File: config.mk
export PLATFORM = asap7
export DESIGN_NAME = uart_tx_fifo_flat
export DESIGN_NICKNAME = d
export VERILOG_FILES = /design/src/rtl/uart_tx_fifo_if.sv /design/src/rtl/uart_tx_fifo.sv /design/src/flat_wrapper.sv
export SDC_FILE = /design/constraint.sdc
export NUM_CORES = 1
export LEC_CHECK = 0
export BUFFER_PORTS_ARGS = -buffer_cell BUFx2_ASAP7_75t_R
export CELL_PAD_IN_SITES_DETAIL_PLACEMENT = 1
export CELL_PAD_IN_SITES_GLOBAL_PLACEMENT = 2
export CORE_AREA = 0.5 0.5 17.3 19.1
export CORNER = WC
export CTS_BUF_LIST = BUFx8_ASAP7_75t_R BUFx16f_ASAP7_75t_R
export DETAILED_ROUTE_END_ITERATION = 16
export DIE_AREA = 0 0 17.8 19.6
export PLACE_DENSITY_LB_ADDON = 0.1
export SYNTH_ARGS = -nofsm -noshare
export SYNTH_HDL_FRONTEND = slang
export SYNTH_SLANG_ARGS = --single-unit
File: constraint.sdc
# times in ps, capacitances in fF
create_clock -name clock -period 920 [get_ports clock]
set_input_delay 92 -clock clock [delete_from_list [all_inputs] [get_ports clock]]
set_output_delay 92 -clock clock [all_outputs]
set_load 5 [all_outputs]
File: src/rtl/uart_tx_fifo_if.sv
// MMIO bus bundle between the CPU-side bus master and the UART TX block.
// Signals: mmio_addr, mmio_wdata, mmio_we, mmio_req, mmio_done, mmio_rdata.
interface uart_tx_fifo_if;
   logic [15:0] mmio_addr;
   logic [7:0]  mmio_wdata;
   logic        mmio_we;
   logic        mmio_req;
   logic        mmio_done;
   logic [7:0]  mmio_rdata;

   modport master (
      output mmio_addr, mmio_wdata, mmio_we, mmio_req,
      input  mmio_done, mmio_rdata
   );

   modport slave (
      input  mmio_addr, mmio_wdata, mmio_we, mmio_req,
      output mmio_done, mmio_rdata
   );
endinterface

File: src/rtl/uart_tx_fifo.sv
// MMIO UART transmitter with TX FIFO and status register.
// Ports: clock, reset (async active-low), bus (MMIO slave), tx, tx_busy.
// Optional parity bit: define UART_PARITY_EN (adds parameter PARITY_ODD).
`ifndef MMIO_ADDR_UART
`define MMIO_ADDR_UART 16'hFF10
`endif

module uart_tx_fifo #(
   parameter int          DELAY_FRAMES = 234,
   parameter int          DATA_BITS    = 8,
   parameter int          STOP_BITS    = 1,
   parameter int          FIFO_DEPTH   = 16,
   parameter logic [15:0] DATA_ADDR    = `MMIO_ADDR_UART,
   parameter logic [15:0] STATUS_ADDR  = `MMIO_ADDR_UART + 16'd1
`ifdef UART_PARITY_EN
   ,
   parameter bit          PARITY_ODD   = 1'b0
`endif
) (
   input  logic          clock,
   input  logic          reset,
   uart_tx_fifo_if.slave bus,
   output logic          tx,
   output logic          tx_busy
);

   localparam int AW     = $clog2(FIFO_DEPTH);
   localparam int CW     = AW + 1;
   localparam int BAUD_W = $clog2(DELAY_FRAMES);
   localparam int BIT_W  = $clog2(DATA_BITS);

   localparam logic [BAUD_W-1:0] BAUD_LAST = BAUD_W'(DELAY_FRAMES - 1);
   localparam logic [BIT_W-1:0]  BIT_LAST  = BIT_W'(DATA_BITS - 1);
   localparam logic [BIT_W-1:0]  STOP_LAST = BIT_W'(STOP_BITS - 1);
   localparam logic [CW-1:0]     DEPTH_C   = CW'(FIFO_DEPTH);

   typedef enum logic [2:0] {
      S_IDLE,
      S_START,
      S_DATA,
`ifdef UART_PARITY_EN
      S_PARITY,
`endif
      S_STOP
   } state_t;

   // FIFO storage and pointers
   logic [DATA_BITS-1:0] mem_q [FIFO_DEPTH];
   logic [AW-1:0]        wr_ptr_q, wr_ptr_d;
   logic [AW-1:0]        rd_ptr_q, rd_ptr_d;
   logic [CW-1:0]        count_q, count_d;
   logic                 full, empty;
   logic                 push, pop;
   logic [DATA_BITS-1:0] head;

   // MMIO handshake
   logic       hit_data, hit_stat;
   logic       accept;
   logic       ack_q, ack_d;
   logic       done_q, done_d;
   logic [7:0] rdata_q, rdata_d;
   logic [7:0] status;
   logic [8:0] cnt_ext;
   logic [4:0] cnt_sat;

   // Serialiser
   state_t               state_q;
   logic [BAUD_W-1:0]    baud_q;
   logic [BIT_W-1:0]     bit_q;
   logic [DATA_BITS-1:0] shift_q;
   logic                 tx_q;
   logic                 baud_end;
`ifdef UART_PARITY_EN
   logic                 par_q;
`endif

   assign full     = (count_q == DEPTH_C);
   assign empty    = (count_q == '0);
   assign head     = mem_q[rd_ptr_q];
   assign baud_end = (baud_q == BAUD_LAST);

   // Pop from idle, or at the very end of the last stop period so the
   // next frame starts with no gap.
   assign pop = !empty &&
                ((state_q == S_IDLE) ||
                 (state_q == S_STOP && baud_end && bit_q == STOP_LAST));

   assign tx      = tx_q;
   assign tx_busy = (state_q != S_IDLE) || !empty;

   assign bus.mmio_done  = done_q;
   assign bus.mmio_rdata = rdata_q;

   always_comb begin
      cnt_ext = 9'(count_q);
      cnt_sat = (cnt_ext > 9'd31) ? 5'd31 : cnt_ext[4:0];
      status  = {cnt_sat, full, empty, tx_busy};
   end

   // ack_q blocks a second transaction until req has dropped.
   always_comb begin
      hit_data = (bus.mmio_addr == DATA_ADDR);
      hit_stat = (bus.mmio_addr == STATUS_ADDR);
      accept   = 1'b0;
      push     = 1'b0;
      rdata_d  = '0;
      if (bus.mmio_req && !ack_q) begin
         unique case (1'b1)
            hit_data && bus.mmio_we: begin
               // a full FIFO still takes the byte if a pop frees a slot
               accept = !full || pop;
               push   = accept;
            end
            hit_data && !bus.mmio_we: accept = 1'b1;
            hit_stat: begin
               accept = 1'b1;
               if (!bus.mmio_we) rdata_d = status;
            end
            default: accept = 1'b0;
         endcase
      end
      done_d = accept;
      ack_d  = bus.mmio_req ? (ack_q | accept) : 1'b0;
   end

   always_comb begin
      wr_ptr_d = push ? wr_ptr_q + 1'b1 : wr_ptr_q;
      rd_ptr_d = pop  ? rd_ptr_q + 1'b1 : rd_ptr_q;
      count_d  = count_q + CW'(push) - CW'(pop);
   end

   always_ff @(posedge clock) begin
      if (push) mem_q[wr_ptr_q] <= bus.mmio_wdata[DATA_BITS-1:0];
   end

   always_ff @(posedge clock or negedge reset) begin
      if (!reset) begin
         wr_ptr_q <= '0;
         rd_ptr_q <= '0;
         count_q  <= '0;
         ack_q    <= 1'b0;
         done_q   <= 1'b0;
         rdata_q  <= '0;
      end else begin
         wr_ptr_q <= wr_ptr_d;
         rd_ptr_q <= rd_ptr_d;
         count_q  <= count_d;
         ack_q    <= ack_d;
         done_q   <= done_d;
         rdata_q  <= rdata_d;
      end
   end

   always_ff @(posedge clock or negedge reset) begin
      if (!reset) begin
         state_q <= S_IDLE;
         baud_q  <= '0;
         bit_q   <= '0;
         shift_q <= '0;
         tx_q    <= 1'b1;
`ifdef UART_PARITY_EN
         par_q   <= 1'b0;
`endif
      end else begin
         baud_q <= baud_end ? '0 : baud_q + 1'b1;
         unique case (state_q)
            S_IDLE: begin
               baud_q <= '0;
               bit_q  <= '0;
               tx_q   <= 1'b1;
               if (pop) begin
                  state_q <= S_START;
                  shift_q <= head;
                  tx_q    <= 1'b0;
`ifdef UART_PARITY_EN
                  par_q   <= (^head) ^ PARITY_ODD;
`endif
               end
            end
            S_START: begin
               if (baud_end) begin
                  state_q <= S_DATA;
                  tx_q    <= shift_q[0];
               end
            end
            S_DATA: begin
               if (baud_end) begin
                  if (bit_q == BIT_LAST) begin
                     bit_q <= '0;
`ifdef UART_PARITY_EN
                     state_q <= S_PARITY;
                     tx_q    <= par_q;
`else
                     state_q <= S_STOP;
                     tx_q    <= 1'b1;
`endif
                  end else begin
                     bit_q   <= bit_q + 1'b1;
                     shift_q <= shift_q >> 1;
                     tx_q    <= shift_q[1];
                  end
               end
            end
`ifdef UART_PARITY_EN
            S_PARITY: begin
               if (baud_end) begin
                  state_q <= S_STOP;
                  tx_q    <= 1'b1;
               end
            end
`endif
            S_STOP: begin
               if (baud_end) begin
                  if (bit_q == STOP_LAST) begin
                     bit_q <= '0;
                     if (pop) begin
                        state_q <= S_START;
                        shift_q <= head;
                        tx_q    <= 1'b0;
`ifdef UART_PARITY_EN
                        par_q   <= (^head) ^ PARITY_ODD;
`endif
                     end else begin
                        state_q <= S_IDLE;
                     end
                  end else begin
                     bit_q <= bit_q + 1'b1;
                  end
               end
            end
            default: begin
               state_q <= S_IDLE;
               tx_q    <= 1'b1;
            end
         endcase
      end
   end

endmodule

File: src/flat_wrapper.sv
// flat-port wrapper written by rule: the top's interface ports become plain ports
module uart_tx_fifo_flat 
#(
   parameter int          DELAY_FRAMES = 234,
   parameter int          DATA_BITS    = 8,
   parameter int          STOP_BITS    = 1,
   parameter int          FIFO_DEPTH   = 16,
   parameter logic [15:0] DATA_ADDR    = `MMIO_ADDR_UART,
   parameter logic [15:0] STATUS_ADDR  = `MMIO_ADDR_UART + 16'd1

)
  (clock, reset, tx, tx_busy, bus_mmio_addr, bus_mmio_wdata, bus_mmio_we, bus_mmio_req, bus_mmio_done, bus_mmio_rdata);
  uart_tx_fifo_if bus_i ();
  input  logic clock;
  input  logic reset;
  output logic tx;
  output logic tx_busy;
  input wire logic [$bits(bus_i.mmio_addr)-1:0] bus_mmio_addr;
  input wire logic [$bits(bus_i.mmio_wdata)-1:0] bus_mmio_wdata;
  input wire logic [$bits(bus_i.mmio_we)-1:0] bus_mmio_we;
  input wire logic [$bits(bus_i.mmio_req)-1:0] bus_mmio_req;
  output wire logic [$bits(bus_i.mmio_done)-1:0] bus_mmio_done;
  output wire logic [$bits(bus_i.mmio_rdata)-1:0] bus_mmio_rdata;
  assign bus_i.mmio_addr = bus_mmio_addr;
  assign bus_i.mmio_wdata = bus_mmio_wdata;
  assign bus_i.mmio_we = bus_mmio_we;
  assign bus_i.mmio_req = bus_mmio_req;
  assign bus_mmio_done = bus_i.mmio_done;
  assign bus_mmio_rdata = bus_i.mmio_rdata;
  uart_tx_fifo #(.DELAY_FRAMES(DELAY_FRAMES), .DATA_BITS(DATA_BITS), .STOP_BITS(STOP_BITS), .FIFO_DEPTH(FIFO_DEPTH), .DATA_ADDR(DATA_ADDR), .STATUS_ADDR(STATUS_ADDR)) u_core (.clock(clock), .reset(reset), .bus(bus_i), .tx(tx), .tx_busy(tx_busy));
endmodule
---- Yosys cells after proc, flatten, opt, wreduce, memory -nomap -nowiden ----
Memories as Yosys holds them, arrays and structs flattened.
Cells that the tools add are included.
cells by class
  $mul .................................... 0
  $add $sub $neg .......................... 6
  divide/modulo/power cells ............... 0
  magnitude comparators ................... 0
  reductions and logical operators ........ 23
  shift-type cells ........................ 0
  equality and inequality tests ........... 16
  multiplexer cells ....................... 39
  bitwise logic cells ..................... 1
operators with widths
  cell                                                   count
  two-way mux 8 bit                                      10
  == test 16 bit, second input constant                  2
  two-way mux 3 bit                                      10
  one-hot mux 8 bit (3 select lines)                     1
  two-way mux 1 bit                                      14
  inequality test 2 x 1 -> 1 bit, second input constant  6
  one-hot mux 3 bit (4 select lines)                     1
  AND reduction 5 bit                                    2
  one-hot mux 3 bit (3 select lines)                     1
  adder 4 x 1 -> 4 bit, second input constant            2
  adder 8 x 1 -> 8 bit, second input constant            1
  == test 8 bit, second input constant                   1
  == test 3 x 2 -> 1 bit, second input constant          2
  logical AND 1 bit                                      6
  zero test 3 bit                                        2
  AND reduction 6 bit                                    1
  nonzero test 3 bit                                     2
  adder 5 x 1 -> 5 bit                                   1
  == test 5 bit, second input constant                   1
  zero test 5 bit                                        1
  subtractor 5 x 1 -> 5 bit                              1
  zero test 1 bit                                        4
  inequality test 2 bit, second input constant           2
  one-hot mux 1 bit (4 select lines)                     1
  8 further kinds                                        10
word-level totals
  output and inout port bits .............. 11
  logic and storage cells ................. 97
  input bits .............................. 28
  memories ................................ 1
  latch bits .............................. 0
  memory bits (read-only) ................. 0
  register bits after elaboration ......... 46
  bits in writable memories ............... 128
memories
  name          words  width  rd ports  clocked after Yosys merged registers in  wr ports  line                RTL
  u_core.mem_q  16     8      1         0                                        1         uart_tx_fifo.sv:48  logic [DATA_BITS-1:0] mem_q [FIFO_DEPTH];

---- Depth between registers and ports, before layout ----
Gate-level depths: netlist of the first run.
  word-level depth ........................ 10
  mapped depth ............................ 14
  gate-level depth less buffers ........... 11

---- Worst setup path after synthesis of the first run ----
No wires, ideal clock.
  kind .................................... flip-flop to flip-flop
  start point ............................. reg u_core.baud_q[0]
  end point ............................... reg u_core.count_q[4], in the netlist u_core.cnt_sat[4]
  library setup time ...................... 34.4 ps
  buffers on the path ..................... 2
  stages on the path, launching flop included .. 14
  slack ................................... 203.4 ps
  arrival time ............................ 682.2 ps
  cell sequence ........................... DFFASRHQNx1 > OR4x1 > OR5x2 > AND2x4 > BUFx12f > OR3x1 > BUFx6f > AOI22x1 > NOR2x1 > FAx1 > AND4x1 > INVx1 > AND2x2 > XNOR2x2
between the ends
  longest elaborated chain between the ends .. 10
RTL lines
  what                              line                 RTL
  start: declaration                uart_tx_fifo.sv:68   logic [BAUD_W-1:0] baud_q;
  start signal: assignment          uart_tx_fifo.sv:165  baud_q <= baud_end ? '0 : baud_q + 1'b1;
  == test 8 bit *                   uart_tx_fifo.sv:80   assign baud_end = (baud_q == BAUD_LAST);
  logical AND 1 bit * (2 in a row)  uart_tx_fifo.sv:86   (state_q == S_STOP && baud_end && bit_q == STOP_LAST));
  logical OR 1 bit *                uart_tx_fifo.sv:85   ((state_q == S_IDLE) ||
  logical AND 1 bit *               uart_tx_fifo.sv:84   assign pop = !empty &&
  logical OR 1 bit                  uart_tx_fifo.sv:111  accept = !full || pop;
  two-way mux 1 bit                 uart_tx_fifo.sv:108  unique case (1'b1)
  two-way mux 1 bit                 uart_tx_fifo.sv:107  if (bus.mmio_req && !ack_q) begin
  adder 5 x 1 -> 5 bit              uart_tx_fifo.sv:129  count_d = count_q + CW'(push) - CW'(pop);
  subtractor 5 x 1 -> 5 bit *       uart_tx_fifo.sv:129
  net u_core.count_d[4]             uart_tx_fifo.sv:51   logic [CW-1:0] count_q, count_d;
  end signal: assignment            uart_tx_fifo.sv:147  count_q <= count_d;
  end: declaration                  uart_tx_fifo.sv:51
Mark *: on every way through the listed nets, which the timed path passes. The rest lies on a longest branch.
A chain may end at the register's enable or synchronous reset.

---- Worst setup path after layout of the first run ----
Ends and elaborated chain as after synthesis.

==> results of run 1 <==
[cells by family after synthesis]
family | share of synthesized area (%)
AND/OR/NAND/NOR | 24.8
AO/OA/AOI/OAI | 20.4
buffers and inverters | 10.4
flip-flops | 42.6
XOR/XNOR | 1.67
adder cells (fa/ha/maj) | 0.160
other | 0.0342
[critical path, delay by kind of cell, from the launching register on]
| kind | cells | cell delay, ps |
|---|---|---|
| flip-flops | 1 | 115 |
| XOR/XNOR | 1 | 41 |
| AND/OR/NAND/NOR | 7 | 432 |
| adder cells (fa/ha/maj) | 1 | 58 |
| buffers and inverters | 1 | 13 |
| AO/OA/AOI/OAI | 1 | 44 |
[synth_stat cells, types with 18 or more instances]
cell type    number
NAND2x1         205
DFFHQNx1        128
OA21x2          127
INVx1           111
OA211x2          64
DFFASRHQNx1      45
BUFx2            44
AND3x1           24
OR3x1            22
OR4x1            20
AO21x1           18
[report_power, final]
part | switching, uW | internal, uW | total, uW
combinational | 5.06 | 1.52 | 7.68
clock | 76.7 | 127 | 204
sequential | 0.00619 | 159 | 160
[layer usage]
layer  vias up  global-route usage (%)  routed length (microns)
M3         195                    19.3                     1310
M7           -                       0                        0
M2        4720                    22.9                     1200
M1        3225                       -                        -
M4          40                    1.92                       96
M5           2                    1.97                       38
M6           0                       0                        0
[worst min-delay path by stage]
| stage | to |
|---|---|
| after detailed placement | u_core.tx$_DFFE_PN1P_ |
| after CTS | u_core.bus.mmio_done$_DFF_PN0_ |
| final | u_core.bus.mmio_rdata[5]$_DFF_PN0_ |
| after floorplan | u_core.tx$_DFFE_PN1P_ |
| after global placement | u_core.tx$_DFFE_PN1P_ |
| after global routing | u_core.bus.mmio_done$_DFF_PN0_ |
[stage by stage]
stage	setup slack [ps]	total power (uW)	std cells	hold WS (ps)	instance area, sq um
after floorplan	203	168	1004	49.2	130
after global placement	189	172	1111	85.2	129
after detailed placement	182	172	1111	86.9	129
after CTS	175	374	1143	3.77	136
after global routing	146	380	1143	1.27	136
final	177	371	1143	4.38	136
[state kept, by name (all words and copies together) (netlist names)]
signal and count:
u_core.mem_q 128, u_core.baud_q 8, u_core.bus.mmio_rdata 8, u_core.shift_q 8, u_core.cnt_sat 5, u_core.rd_ptr_q 4
u_core.wr_ptr_q 4, u_core.bit_q 3, u_core.state_q 2, u_core.ack_q 1, u_core.bus.mmio_done 1, u_core.tx 1
[final cells by class]
type                            count  area, sq um  share of cell area [%]
Sequential cell                   173         54.4                    39.9
Clock inverter                     10        0.831                   0.610
Timing Repair Buffer               47         3.50                    2.57
Inverter                          111         4.87                    3.57
Tie cell                           45         1.97                    1.44
Tap cell                          136         3.97                    2.91
Clock buffer                       22         6.77                    4.96
Multi-Input combinational cell    599         60.0                    44.0
==> summary.txt, run 1 <==
Logic synthesis
  – Top FF cell, synth: DFFHQNx1
  – YS warnings: 1
  – Register area share after synthesis: 42.6%
  – Syn Inst Count: 960
  – Number of synthesized register bits: 173
  – Avg Cell Area, Syn: 0.133 sq um
  – Cell Area, Synth: 128 sq um
  – Synth cell types: 38
  – Yosys top cell area share: 29.2%
  – Cells taking the most area after synthesis: DFFHQNx1 29%, NAND2x1 14%, DFFASRHQNx1 13%, OA21x2 10%, OA211x2 5.8%
  – Post-synth top area cell: DFFHQNx1
  – Async SR Flop Fraction: 26.0%

Power and ir drop
  – Leak: 1.78 uW
  – VDD IR max: 1.39 mV
  – Power per cell area: 2720 nW/um^2

Final layout
  – FILL cells: 1912
  – Diode count: 0
  – Layout cell share with drive strength beyond 1: 31.2%
  – Area grow syn2layout: 6.69%
  – Final #Nets: 1023
  – Utilization after layout: 44.4%
  – Most common cell after layout, fill and taps aside: NAND2x1
  – Most frequent cells in the layout: 205 x NAND2x1, 128 x DFFHQNx1, 127 x OA21x2

Placed design
  – Final HPWL DP: 1790 microns
  – Gpl congestion: 0.530
  – IO buf count: 38

Clocking
  – TritonCTS Buffers: 17
  – TritonCTS Sinks: 173
  – Worst skew pair latency: 116 ps
  – Root Driver: BUFx8
  – Cts hold-fix bufs: 0
  – PostCTS Resize Cnt: 0
  – Htree depth: 4
  – CTS tree: built
  – Clk slew on worst S/H paths: 21 ps
  – Post-CTS Setup Repair Bufs: 0
  – Longest Clk Path Bufs: 2

Critical path
  – CP Cell Sequence: OR4x1 > OR5x2 > AND2x4 > OR3x1 > AOI22x1 > NOR2x1 > FAx1 > AND4x1 > INVx1 > AND2x2 > XNOR2x2
  – Crit path DAT: 823 ps
  – Setup crit end kind: flop
  – Critical-path maximum fanout: 17
  – R2R Path End: u_core.cnt_sat[4]$_DFF_PN0_
  – Worst r2r src: u_core.baud_q[0]$_DFF_PN0_
  – Required time of the critical path: 1000 ps
  – Worst Reg-to-Reg Cells: 11
  – Startpoint Class: flop
  – Reg2reg setup slack: 177 ps
  – Slowest stage delay, CP: 115 ps
  – Critical path capture point: u_core.cnt_sat[4]$_DFF_PN0_
  – Setup Crit Path Kind: flop to flop
  – CP max-delay cell: DFFASRHQNx1
  – Origin of the worst setup path: u_core.baud_q[0]$_DFF_PN0_

Floorplanning
  – Row cnt: 68
  – Boundary pin count: 39
  – Die ar.: 349 sq um
  – Initial core utilization: 41.6%
  – Width of the die: 17.8 microns
  – Core area: 307 sq um
  – Die Y: 19.6 microns

Route
  – DR pass1 iterations: 4
  – Via density: 7.16
  – DRT iter0 DRCs: 112
  – Routed vias: 8182
  – Final ANT Viol Nets: 0
  – DRC: 0
  – Routed wire length per instance: 2.31 microns
  – Drt total wl: 2640 microns

Global route
  – Gr usage total: 9.46%
  – Total gr overflow: 0
  – Vias in the first global route: 7747
  – Global-route wire length before repair: 4100 microns
  – Largest net degree at the start of global routing: 103

Timing
  – Final Hold Fails: 0
  – Slew at the pin with the worst max-slew slack: 287 ps
  – Crit path time final: 743 ps
  – Period utilization: 80.8%
  – Setup Viol. Count Final: 0
  – Clock Skew: 10.9 ps
  – F_max: 1350 MHz
  – Slew headroom: 10.4%
  – RSZ-0062 raised after global routing: false
  – Final-report max-slew violation count: 0
  – Setup TNS: 0 ps

Job
  – Max Cap Violations: 0

Run status
  – Status: completed

Min path
  – Hold crit path type: input pin to async pin
(Power assumes the default switching activity.)
==> run 2, diff against run 1 <==
ABC_AREA = 1   (was unset)
CORE_AREA = 0.5 0.5 18.1 20.1   (was 0.5 0.5 17.3 19.1)
DIE_AREA = 0 0 18.6 20.6   (was 0 0 17.8 19.6)
clock period = 600 ps   (was 920 ps; I/O delays follow)
==> run 2 against run 1 <==
Hold slack got worse by 1.2 ps. Synthesized cell count decreased by 1.4%. Wire length increased by 12%. Final cell count increased by 5.7%. Via count increased by 6.3%. Critical path depth increased by 1. Sequential cell count unchanged. Clock power increased by 42%. Critical path type unchanged.
==> summary.txt, run 2 <==
Global route
  – Gr usage total: 9.61%
  – Largest net degree at the start of global routing: 51
  – Total gr overflow: 0
  – Vias in the first global route: 8359
  – Global-route wire length before repair: 4530 microns

Critical path
  – CP max-delay cell: DFFASRHQNx1
  – Startpoint Class: flop
  – Setup Crit Path Kind: flop to flop
  – Required time of the critical path: 678 ps
  – CP Cell Sequence: NAND2x2 > NOR2x1 > NAND2x1 > AOI21x1 > AOI21x1 > NOR2x1 > NAND3x1 > AOI21x1 > FAx1 > NOR2x1 > AO21x1 > XOR2x2
  – Critical-path maximum fanout: 3
  – Crit path DAT: 654 ps
  – Slowest stage delay, CP: 104 ps
  – Setup crit end kind: flop

Placed design
  – Final HPWL DP: 1960 microns
  – IO buf count: 38
  – Total placed instance area: 136 sq um
  – Gpl congestion: 0.546

Logic synthesis
  – Cell Area, Synth: 128 sq um
  – Largest family of logic cells by synthesized area: compound AO/OA/AOI/OAI gates
  – Avg Cell Area, Syn: 0.135 sq um
  – Yosys top cell area share: 29.2%
  – Xor/xnor cell area share of the yosys netlist: 1.25%
  – Post-synth top area cell: DFFHQNx1
  – Top FF cell, synth: DFFHQNx1
  – Cells taking the most area after synthesis: DFFHQNx1 29%, AO21x1 19%, DFFASRHQNx1 13%, OAI21x1 12%, AOI21x1 2.9%
  – Synth cell types: 37
  – Register area share after synthesis: 42.5%
  – Syn Inst Count: 947
  – Async SR Flop Fraction: 26.0%
  – Most common cell in the netlist: AO21x1
  – YS warnings: 1
  – Adder-cell share of the synthesized area: 0.160%
  – Simple-gate share of the synthesized area: 13.3%
  – Compound-cell area share of the yosys netlist: 35.6%
  – Commonest cells post-synth: 274 x AO21x1, 134 x OAI21x1, 128 x DFFHQNx1
  – Number of synthesized register bits: 173

Power and ir drop
  – VDD IR max: 2.12 mV
  – Power per cell area: 3850 nW/um^2
  – Leak: 1.87 uW

Clocking
  – Clk slew on worst S/H paths: 20 ps
  – Longest Clk Path Bufs: 2
  – PostCTS Resize Cnt: 0
  – TritonCTS Buffers: 17
  – CTS tree: built
  – Root Driver: BUFx8
  – Worst skew pair latency: 116 ps
  – Htree depth: 4
  – TritonCTS Sinks: 173

Run status
  – Status: completed

Route
  – Drt total wl: 2960 microns
  – Routed vias: 8694
  – Top routing layer in use: M5
  – Routed wire length per instance: 2.45 microns
  – Final ANT Viol Nets: 0
  – DR pass1 iterations: 3
  – DRC: 0
  – WL M3: 1590 microns
  – Via density: 7.20
  – M2 wire length: 1230 microns
  – M4 WL: 86 microns
  – DRT iter0 DRCs: 182

Timing
  – Setup Viol. Count Final: 0
  – Period utilization: 96.0%
  – Clock Skew: 10.6 ps
  – F_max: 1740 MHz
  – Final Hold Fails: 0
  – RSZ-0062 raised after global routing: true
  – Slew at the pin with the worst max-slew slack: 260 ps
  – Slew headroom: 18.6%
  – Setup TNS: 0 ps
  – Final-report max-slew violation count: 0
  – Crit path time final: 576 ps

Final layout
  – Max reg flops: 128
  – Layout cell share with drive strength beyond 1: 19.5%
  – Area grow syn2layout: 12.2%
  – Final #Nets: 1080
  – Most frequent cells in the layout: 274 x AO21x1, 134 x OAI21x1, 128 x DFFHQNx1
  – FILL cells: 2089
  – Most flop-heavy register: u_core.mem_q
  – Diode count: 0
  – Finished Cell Area: 143 sq um
  – Most common cell after layout, fill and taps aside: AO21x1

Min path
  – Hold crit path type: input pin to async pin

Floorplanning
  – Die Y: 20.6 microns
  – Die ar.: 383 sq um
  – Width of the die: 18.6 microns
  – Core area: 341 sq um
  – Initial core utilization: 37.5%
  – Row cnt: 72
  – Boundary pin count: 39

Job
  – Max Cap Violations: 0
==> run 2: changes by cell type after synthesis, moves of 15 or more <==
cell | previous run | this run
OR5x1 | 15 | 0
OA211x2 | 64 | 3
NAND2x2 | 0 | 16
AO21x1 | 18 | 274
OAI21x1 | 8 | 134
NAND2x1 | 205 | 36
INVx1 | 111 | 67
OR4x1 | 20 | 1
OA21x2 | 127 | 4
AOI21x1 | 7 | 32
NOR2x1 | 15 | 41
==> run 2: metrics by stage <==
step	power (uW)	utilization, %	instances	hold slack, ps	setup slack (ps)
global placement	269	39.7	1164	82.8	24.7
detailed placement	269	39.7	1164	84.7	15.7
global route	566	42.0	1208	3.41	-0.399
CTS	557	41.9	1204	1.93	5.18
floorplan	262	-	991	17.2	0.638
finish	552	42.0	1208	3.17	24.2
==> run 2: timing repair <==
action	4_1_cts	5_1_grt
endpoints found under the hold margin	28	0
setup buffers	0	4
setup endpoints to repair	0	1
hold buffers	8	0
==> run 2: layout make-up <==
| class | instances | area, sq um | area share [%] |
|---|---|---|---|
| tie | 45 | 1.97 | 1.37 |
| inverter | 73 | 3.37 | 2.35 |
| clock buffer | 20 | 6.12 | 4.27 |
| timing repair buffer | 103 | 8.19 | 5.71 |
| tap | 144 | 4.20 | 2.93 |
| clock inverter | 12 | 0.816 | 0.569 |
| multi-input combinational | 638 | 64.4 | 44.9 |
| sequential | 173 | 54.4 | 37.9 |
==> run 2: worst max-delay path, delay by kind of cell (launching register included) <==
kind	cells	cell delay, ps
AO/OA/AOI/OAI	4	143
XOR/XNOR	1	48
adder cells (fa/ha/maj)	1	66
flip-flops	1	104
AND/OR/NAND/NOR	6	178
==> run 2: cell families after synthesis <==
kind of cell               count (synthesis)
and+or+nand+nor                          170
xor gates and xnor gates                  10
buffers and inverters                    135
AOI/OAI and AO/OA                        457
adders and majority gates                  1
DFF                                      173
other                                      1
==> run 2: report_power, final <==
| part | internal [uW] | switching (uW) |
|---|---|---|
| registers | 245 | 0.0295 |
| logic | 3.66 | 11.3 |
| clock network | 176 | 114 |
| total | 425 | 125 |
==> run 2: per-layer routing <==
layer / vias up / GRT usage, %
M7: - / 0
M6: 0 / 0
M4: 51 / 1.53
M3: 183 / 21.2
M2: 5064 / 21.8
M5: 0 / 1.94
M1: 3396 / -
==> run 2: worst paths after layout <==
check | from | end | slack (ps) | cells past startpoint
max in group asynchronous | reset | u_core.cnt_sat[1]$_DFF_PN0_ | 448 | 4
min in group clock | bus_mmio_wdata[5] | u_core.mem_q[5][5]$_DFFE_PP_ | 7 | 3
worst min register to register | u_core.shift_q[0]$_DFFE_PN0P_ | u_core.shift_q[0]$_DFFE_PN0P_ | 84 | 1
worst max register to register | u_core.baud_q[4]$_DFF_PN0_ | u_core.cnt_sat[4]$_DFF_PN0_ | 24 | 12
worst max-delay path | u_core.baud_q[4]$_DFF_PN0_ | u_core.cnt_sat[4]$_DFF_PN0_ | 24 | 12
worst min-delay path | reset | u_core.rd_ptr_q[0]$_DFFE_PN0P_ | 3 | 3
